`src/rtl/alu_pkg.sv`:
```
// Shared widths, FSM state encoding and command payload for the ALU command sequencer.
package alu_pkg;

  localparam int unsigned DATA_W = 8;
  localparam int unsigned MODE_W = 3;
  localparam int unsigned RES_W  = 2 * DATA_W;

  typedef enum logic [1:0] {
    ST_IDLE  = 2'd0,
    ST_ISSUE = 2'd1,
    ST_HOLD  = 2'd2
  } state_e;

  typedef struct packed {
    logic [DATA_W-1:0] a;
    logic [DATA_W-1:0] b;
    logic [MODE_W-1:0] mode;
  } cmd_t;

endpackage

```
`src/rtl/alu_cmd_sequencer_if.sv`:
```
// Command, ALU-facing and result signals of the sequencer; master = producer/ALU/consumer side.
interface alu_cmd_sequencer_if #(
  parameter int unsigned DEPTH = 4
);
  import alu_pkg::*;

  localparam int unsigned CNT_W = $clog2(DEPTH + 1);

  logic              cmd_valid;
  logic              cmd_ready;
  logic [DATA_W-1:0] cmd_a;
  logic [DATA_W-1:0] cmd_b;
  logic [MODE_W-1:0] cmd_mode;
  logic [DATA_W-1:0] alu_a;
  logic [DATA_W-1:0] alu_b;
  logic [MODE_W-1:0] alu_mode;
  logic [RES_W-1:0]  alu_result;
  logic              res_valid;
  logic              res_ready;
  logic [RES_W-1:0]  res_data;
  logic [MODE_W-1:0] res_mode;
  logic [CNT_W-1:0]  count;

  modport master (
    output cmd_valid, cmd_a, cmd_b, cmd_mode, alu_result, res_ready,
    input  cmd_ready, alu_a, alu_b, alu_mode, res_valid, res_data, res_mode, count
  );

  modport slave (
    input  cmd_valid, cmd_a, cmd_b, cmd_mode, alu_result, res_ready,
    output cmd_ready, alu_a, alu_b, alu_mode, res_valid, res_data, res_mode, count
  );

endinterface

```
`src/rtl/alu_cmd_fifo.sv`:
```
// Synchronous command FIFO; pointers wrap modulo DEPTH, no same-edge bypass from push to pop.
module alu_cmd_fifo
  import alu_pkg::*;
#(
  parameter int unsigned DEPTH = 4
) (
  input  logic                         clk,
  input  logic                         rst_n,
  input  logic                         push,
  input  cmd_t                         din,
  input  logic                         pop,
  output cmd_t                         dout,
  output logic [$clog2(DEPTH+1)-1:0]   count,
  output logic                         full,
  output logic                         empty
);

  localparam int unsigned PTR_W = $clog2(DEPTH);
  localparam int unsigned CNT_W = $clog2(DEPTH + 1);

  cmd_t             mem_q [DEPTH];
  cmd_t             mem_d [DEPTH];
  logic [PTR_W-1:0] wr_ptr_q, wr_ptr_d;
  logic [PTR_W-1:0] rd_ptr_q, rd_ptr_d;
  logic [CNT_W-1:0] count_q, count_d;
  logic             push_ok_c, pop_ok_c;

  assign full      = (count_q == CNT_W'(DEPTH));
  assign empty     = (count_q == '0);
  assign count     = count_q;
  assign dout      = mem_q[rd_ptr_q];
  assign push_ok_c = push & ~full;
  assign pop_ok_c  = pop & ~empty;

  // Pointer and occupancy update
  always_comb begin
    wr_ptr_d = wr_ptr_q;
    rd_ptr_d = rd_ptr_q;
    count_d  = count_q;
    for (int i = 0; i < int'(DEPTH); i++) mem_d[i] = mem_q[i];
    if (push_ok_c) begin
      mem_d[wr_ptr_q] = din;
      wr_ptr_d        = wr_ptr_q + PTR_W'(1);
    end
    if (pop_ok_c) rd_ptr_d = rd_ptr_q + PTR_W'(1);
    case ({push_ok_c, pop_ok_c})
      2'b10:   count_d = count_q + CNT_W'(1);
      2'b01:   count_d = count_q - CNT_W'(1);
      default: count_d = count_q;
    endcase
  end

  always_ff @(posedge clk) begin
    if (!rst_n) begin
      wr_ptr_q <= '0;
      rd_ptr_q <= '0;
      count_q  <= '0;
    end else begin
      wr_ptr_q <= wr_ptr_d;
      rd_ptr_q <= rd_ptr_d;
      count_q  <= count_d;
    end
  end

  // Storage needs no reset: occupancy gates every read
  always_ff @(posedge clk) begin
    for (int i = 0; i < int'(DEPTH); i++) mem_q[i] <= mem_d[i];
  end

endmodule

```
`src/rtl/alu_cmd_sequencer.sv`:
```
// Issue stage for the 8-bit ALU: queues commands, drives registered operands, captures results.
// Optional ALU_CMD_BYPASS_EN: a command into an idle, empty sequencer skips the FIFO.
module alu_cmd_sequencer
  import alu_pkg::*;
#(
  parameter int unsigned DEPTH = 4
) (
  input  logic               clk,
  input  logic               rst_n,
  alu_cmd_sequencer_if.slave bus
);

  localparam int unsigned CNT_W = $clog2(DEPTH + 1);

  state_e            state_q, state_d;
  logic [DATA_W-1:0] alu_a_q, alu_a_d;
  logic [DATA_W-1:0] alu_b_q, alu_b_d;
  logic [MODE_W-1:0] alu_mode_q, alu_mode_d;
  logic              res_valid_q, res_valid_d;
  logic [RES_W-1:0]  res_data_q, res_data_d;
  logic [MODE_W-1:0] res_mode_q, res_mode_d;

  cmd_t              cmd_in_c;
  cmd_t              fifo_dout;
  logic [CNT_W-1:0]  fifo_count;
  logic              fifo_full, fifo_empty;
  logic              push_c, fifo_push_c, pop_c, bypass_c, res_hs_c;

  assign cmd_in_c     = '{a: bus.cmd_a, b: bus.cmd_b, mode: bus.cmd_mode};
  assign bus.cmd_ready = rst_n & ~fifo_full;
  assign push_c       = bus.cmd_valid & bus.cmd_ready;
  assign res_hs_c     = res_valid_q & bus.res_ready;

`ifdef ALU_CMD_BYPASS_EN
  assign bypass_c = (state_q == ST_IDLE) & fifo_empty & push_c;
`else
  assign bypass_c = 1'b0;
`endif

  assign fifo_push_c = push_c & ~bypass_c;
  assign pop_c       = ((state_q == ST_IDLE) | ((state_q == ST_HOLD) & res_hs_c)) & ~fifo_empty;

  alu_cmd_fifo #(.DEPTH(DEPTH)) u_fifo (
    .clk   (clk),
    .rst_n (rst_n),
    .push  (fifo_push_c),
    .din   (cmd_in_c),
    .pop   (pop_c),
    .dout  (fifo_dout),
    .count (fifo_count),
    .full  (fifo_full),
    .empty (fifo_empty)
  );

  always_ff @(posedge clk) begin
    if (!rst_n) state_q <= ST_IDLE;
    else        state_q <= state_d;
  end

  // ISSUE is a single settle cycle for the ALU; HOLD waits for the consumer
  always_comb begin
    state_d = state_q;
    case (state_q)
      ST_IDLE:  if (!fifo_empty || bypass_c) state_d = ST_ISSUE;
      ST_ISSUE: state_d = ST_HOLD;
      ST_HOLD:  if (res_hs_c) state_d = fifo_empty ? ST_IDLE : ST_ISSUE;
      default:  state_d = ST_IDLE;
    endcase
  end

  always_comb begin
    alu_a_d     = alu_a_q;
    alu_b_d     = alu_b_q;
    alu_mode_d  = alu_mode_q;
    res_valid_d = res_valid_q;
    res_data_d  = res_data_q;
    res_mode_d  = res_mode_q;
    if (pop_c) begin
      alu_a_d    = fifo_dout.a;
      alu_b_d    = fifo_dout.b;
      alu_mode_d = fifo_dout.mode;
    end else if (bypass_c) begin
      alu_a_d    = bus.cmd_a;
      alu_b_d    = bus.cmd_b;
      alu_mode_d = bus.cmd_mode;
    end
    if (state_q == ST_ISSUE) begin
      res_data_d  = bus.alu_result;
      res_mode_d  = alu_mode_q;
      res_valid_d = 1'b1;
    end else if (res_hs_c) begin
      res_valid_d = 1'b0;
    end
  end

  always_ff @(posedge clk) begin
    if (!rst_n) begin
      alu_a_q     <= '0;
      alu_b_q     <= '0;
      alu_mode_q  <= '0;
      res_valid_q <= 1'b0;
      res_data_q  <= '0;
      res_mode_q  <= '0;
    end else begin
      alu_a_q     <= alu_a_d;
      alu_b_q     <= alu_b_d;
      alu_mode_q  <= alu_mode_d;
      res_valid_q <= res_valid_d;
      res_data_q  <= res_data_d;
      res_mode_q  <= res_mode_d;
    end
  end

  assign bus.alu_a     = alu_a_q;
  assign bus.alu_b     = alu_b_q;
  assign bus.alu_mode  = alu_mode_q;
  assign bus.res_valid = res_valid_q;
  assign bus.res_data  = res_data_q;
  assign bus.res_mode  = res_mode_q;
  assign bus.count     = fifo_count;

endmodule

```
`src/flat_wrapper.sv`:
```
// flat-port wrapper written by rule: the top's interface ports become plain ports
module alu_cmd_sequencer_flat import alu_pkg::*;
#(
  parameter int unsigned DEPTH = 4
)
  (clk, rst_n, bus_cmd_valid, bus_cmd_a, bus_cmd_b, bus_cmd_mode, bus_alu_result, bus_res_ready, bus_cmd_ready, bus_alu_a, bus_alu_b, bus_alu_mode, bus_res_valid, bus_res_data, bus_res_mode, bus_count);
  alu_cmd_sequencer_if #(.DEPTH(DEPTH)) bus_i ();
  input  logic clk;
  input  logic rst_n;
  input wire logic [$bits(bus_i.cmd_valid)-1:0] bus_cmd_valid;
  input wire logic [$bits(bus_i.cmd_a)-1:0] bus_cmd_a;
  input wire logic [$bits(bus_i.cmd_b)-1:0] bus_cmd_b;
  input wire logic [$bits(bus_i.cmd_mode)-1:0] bus_cmd_mode;
  input wire logic [$bits(bus_i.alu_result)-1:0] bus_alu_result;
  input wire logic [$bits(bus_i.res_ready)-1:0] bus_res_ready;
  output wire logic [$bits(bus_i.cmd_ready)-1:0] bus_cmd_ready;
  output wire logic [$bits(bus_i.alu_a)-1:0] bus_alu_a;
  output wire logic [$bits(bus_i.alu_b)-1:0] bus_alu_b;
  output wire logic [$bits(bus_i.alu_mode)-1:0] bus_alu_mode;
  output wire logic [$bits(bus_i.res_valid)-1:0] bus_res_valid;
  output wire logic [$bits(bus_i.res_data)-1:0] bus_res_data;
  output wire logic [$bits(bus_i.res_mode)-1:0] bus_res_mode;
  output wire logic [$bits(bus_i.count)-1:0] bus_count;
  assign bus_i.cmd_valid = bus_cmd_valid;
  assign bus_i.cmd_a = bus_cmd_a;
  assign bus_i.cmd_b = bus_cmd_b;
  assign bus_i.cmd_mode = bus_cmd_mode;
  assign bus_i.alu_result = bus_alu_result;
  assign bus_i.res_ready = bus_res_ready;
  assign bus_cmd_ready = bus_i.cmd_ready;
  assign bus_alu_a = bus_i.alu_a;
  assign bus_alu_b = bus_i.alu_b;
  assign bus_alu_mode = bus_i.alu_mode;
  assign bus_res_valid = bus_i.res_valid;
  assign bus_res_data = bus_i.res_data;
  assign bus_res_mode = bus_i.res_mode;
  assign bus_count = bus_i.count;
  alu_cmd_sequencer #(.DEPTH(DEPTH)) u_core (.clk(clk), .rst_n(rst_n), .bus(bus_i));
endmodule
```
`config.mk`:
```
export PLATFORM = asap7
export DESIGN_NAME = alu_cmd_sequencer_flat
export DESIGN_NICKNAME = d
export VERILOG_FILES = /design/src/rtl/alu_pkg.sv /design/src/rtl/alu_cmd_sequencer_if.sv /design/src/rtl/alu_cmd_fifo.sv /design/src/rtl/alu_cmd_sequencer.sv /design/src/flat_wrapper.sv
export SDC_FILE = /design/constraint.sdc
export NUM_CORES = 1
export LEC_CHECK = 0
export ABC_AREA = 0
export BUFFER_PORTS_ARGS = -buffer_cell BUFx2_ASAP7_75t_R
export CELL_PAD_IN_SITES_DETAIL_PLACEMENT = 0
export CELL_PAD_IN_SITES_GLOBAL_PLACEMENT = 1
export CORE_ASPECT_RATIO = 1.2
export CORE_MARGIN = 0.5
export CORE_UTILIZATION = 49
export CORNER = TC
export CTS_CLUSTER_DIAMETER = 20
export DETAILED_ROUTE_END_ITERATION = 6
export PLACE_DENSITY = 0.95
export RECOVER_POWER = 25
export REMOVE_ABC_BUFFERS = 1
export SLEW_MARGIN = 20
export SYNTH_ARGS = -nofsm -noshare
export SYNTH_HDL_FRONTEND = slang
export SYNTH_SLANG_ARGS = --single-unit
```
`constraint.sdc`:
```
# times in ps, capacitances in fF
create_clock -name clk -period 400 [get_ports clk]
set_input_delay 40 -clock clk [delete_from_list [all_inputs] [get_ports clk]]
set_output_delay 40 -clock clk [all_outputs]
set_load 0.5 [all_outputs]
```
==> impl_results.md <==
- Xor/xnor share of the synthesized area: less than 1%
- Via/cell ratio: roughly 6.7
- Synth Register Bits: 124
- Hold buffer count at CTS: 44
- HP Class: in2reg
- Fin worst setup slack: 69.6 ps
- Run status: finished clean
- Fin Setup TNS: 0 ps
- Combinational group share of total power: 27.6%
- Yosys warns: 1
- Antenna Diode Count: 0
- Post-synthesis sequential area ratio: around 46%
- Post-CTS Setup Inserts: 0
- Number of routed nets with antenna violations: 0
- Peak supply drop: approximately 3700 uV
- DRT Pass-1 Iters: 4
- Vias in the first global route: around 5,000
- FF-to-FF setup slack: 70 ps
- Cell family with the largest share of critical-path delay: simple AND/OR/NAND/NOR gates
- Hpwl dp: around 890 um
- Pwr Density: roughly 15,000 nW/um2
- Clock Pin Slew Worst Setup and Hold Paths: between 10 and 15 ps
- Core Footprint: roughly 160 um2
- CTS tree: built
- Most frequent cell after synthesis: DFFHQNx1
- Initial core utilization: between 40% and 50%
- Clock Skew: ~6.1 ps
- Clock Latency Late Sink: between 80 and 90 ps
- Die area: approximately 190 um2
- Final setup fails: 0
- Power, Total: 1.37 mW
- Post-layout util: between 50 and 60%
- GRT Total Usage: under 10%
- Reg power frac: a little over two fifths
- First-iteration detailed-routing DRC count: ~130
- FF-to-FF Start: u_core.u_fifo.count[0]$_SDFFE_PN0P_
- Switching part of the total: a little over a quarter
- Final WL: around 1400 um
- Die X: between 10 and 15 um
- H-tree depth: 4
- Stages on worst setup path: 5
- Crit start category: flop
- Post-synth top area share: ~46%
- Total CTS buffers: 17
- First-pass GRT wire length: 2340 um
- Number of placed instances, taps included: around 750
- Crit path time final: 330 ps
- WL M3: between 700 and 800 um
- IO Port Bufs: 81
- Post-synthesis compound-gate area fraction: around 24%
- Non-Filler Instances: approximately 840
- RSZ-0062 raised after global routing: no
- Simple-Gate Fraction of Synth Area: around 18%
- Clock network power share: 29.6%
- Ys flop type: DFFHQNx1
- CTS Root Cell: BUFx4
- Post-Synthesis Cells: 607
- Crit path max fanout: 38
- CP Cell Sequence: NAND2x1, OA211x2, AND3x4, NOR2x1, AO21x2
- FF-to-FF path depth: 5
- Die height: around 15 um
- Hold path startpoint: bus_cmd_a[4]
- Slowest CP cell: AND3x4
- Worst path required time: 476 ps
- Max Root-Sink Buffers: 2
- Tightest Pin Transition: approximately 150 ps
- Grt ovf: 0
- Largest net degree at the start of global routing: 50
- CP endpoint: u_core.u_fifo.mem_q[0][13]$_DFFE_PP_
- Vias: between 5,000 and 6,000
- Main combinational cell family by area after synthesis: compound AO/OA/AOI/OAI gates
- Adder-cell share of the synthesized area: 0%
- Area leader, netlist: DFFHQNx1
- Achievable Freq: around 3000 MHz
- Rel. slew slack: 52.6%
- Wire per inst: 1.71 um
- Reg-to-reg endpoint: u_core.u_fifo.mem_q[0][13]$_DFFE_PP_
- Max-cap viol count: 0
- Endpoints failing hold: 0
- Placement Setup Slack: 72.7 ps
- Crit path kind: reg2reg
- Post-synthesis average cell area: about 0.13 um2
- Int Power: roughly 1000 uW
- IO Pins: 82
- Crit path capture type: flop
- Layout Area Growth over Synthesis: 17.7%
- DRC viols: 0
- Wire length on M2: 561 um
- CP Buf/Inv Count: 0
- Post-synth top cells: DFFHQNx1, INVx1, OA211x2, AO21x1, NOR2x1
- Std cell rows: between 50 and 60
- NetSw: roughly 370 uW
- Final Max Tran Viols: 0
- Distinct cell type count after synthesis: 25
- Nets: 760
- Sink Count: around 120
- WP data arrival: between 400 and 500 ps
- Largest cells by area after synthesis: DFFHQNx1, OA211x2, AO21x1, NOR2x1, INVx1
- Ys async rst share: 0%
- Largest stage delay on the critical path: roughly 76 ps
- Leakage: roughly 84 nW
- Worst setup path startpoint: u_core.u_fifo.count[0]$_SDFFE_PN0P_
- M4 wire length: 124 um
- Post-Syn Area: between 70 and 80 um2
- Part of the cycle the worst path needs: roughly 83%
- CTS resizes: 0
- GPL Wtd Cong: around 0.54
- Share of cells above drive strength 1: 41.7%
[per-layer routing]
metal  share of wire, %  global-route usage [%]  up-vias
M1                    -                       -     2260
M2                   39                    21.2     2971
M3                   50                    19.0      302
M4                  8.7                    2.90       43
M5                  2.2                    3.04        0
M6                    0                       0        0
M7                    0                       0        -
[cell families (layout without fill, tap and decap cells)]
kind of cell | Yosys count | in the layout
xor+xnor | 4 | 4
simple gates | 157 | 157
buf+inv | 136 | 263
compound gates | 186 | 186
flops | 124 | 124
[flip-flops by register name, indices dropped and copies added (netlist names), 2 cells and up]
name	count
u_core.bus.alu_b	8
u_core.u_fifo.count	3
u_core.bus.alu_a	8
u_core.bus.alu_mode	3
u_core.u_fifo.rd_ptr_q	2
u_core.state_q	2
u_core.u_fifo.wr_ptr_q	2
u_core.bus.res_data	16
u_core.bus.res_mode	3
u_core.u_fifo.mem_q	76
[cell usage in the layout, fill, tap and decap left out, drive strengths merged, types with 2 or more instances in the layout]
cell type,instances
NOR2,58
INV,94
NAND2,42
OR2,2
AND4,21
BUF,169
AND2,6
OR3,19
DFFHQN,124
AO21,99
AND3,6
NAND3,3
OA21,4
OAI21,2
XNOR2,4
OA211,79
[power groups by stage]
stage          registers, mW  logic [mW]  clock network (mW)
3_3_place_gp           0.596       0.361                   0
5_1_grt                0.590       0.397               0.420
2_1_floorplan          0.603       0.280                   0
4_1_cts                0.586       0.376               0.407
3_5_place_dp           0.597       0.366                   0
6_report               0.586       0.378               0.404
[metrics by stage]
stage	hold WS [ps]	instance area [um2]
after floorplan	41.1	74.5
after global placement	64.8	84.1
after detailed placement	64.8	84.1
after CTS	0.257	92.7
after global routing	0.168	93.5
final	3.44	93.5
[layout make-up]
type / count / area [um2]
inverters: 87 / 3.82
clock inverters: 7 / 0.569
multi-input cells: 347 / 34.5
fillers: 756 / 65.6
clock buffers: 25 / 4.80
flip-flops and latches: 124 / 36.2
well taps: 102 / 2.97
repair buffers: 144 / 10.7
[worst min path at each step]
stage	endpoint	slack [ps]	cells after the start
2_1_floorplan	u_core.u_fifo.count[2]$_SDFFE_PN0P_	41	2
3_3_place_gp	u_core.u_fifo.mem_q[3][4]$_DFFE_PP_	65	2
3_5_place_dp	u_core.u_fifo.mem_q[3][18]$_DFFE_PP_	65	2
4_1_cts	u_core.u_fifo.mem_q[1][3]$_DFFE_PP_	0.3	3
5_1_grt	u_core.u_fifo.mem_q[1][7]$_DFFE_PP_	0.2	3
6_report	u_core.u_fifo.mem_q[1][15]$_DFFE_PP_	3	3
[tightest hold or removal path, cell delays in order]
cell	delay, ps
BUFx2	15
BUFx2	21
AO21x2	24
(Power assumes the default switching activity.)
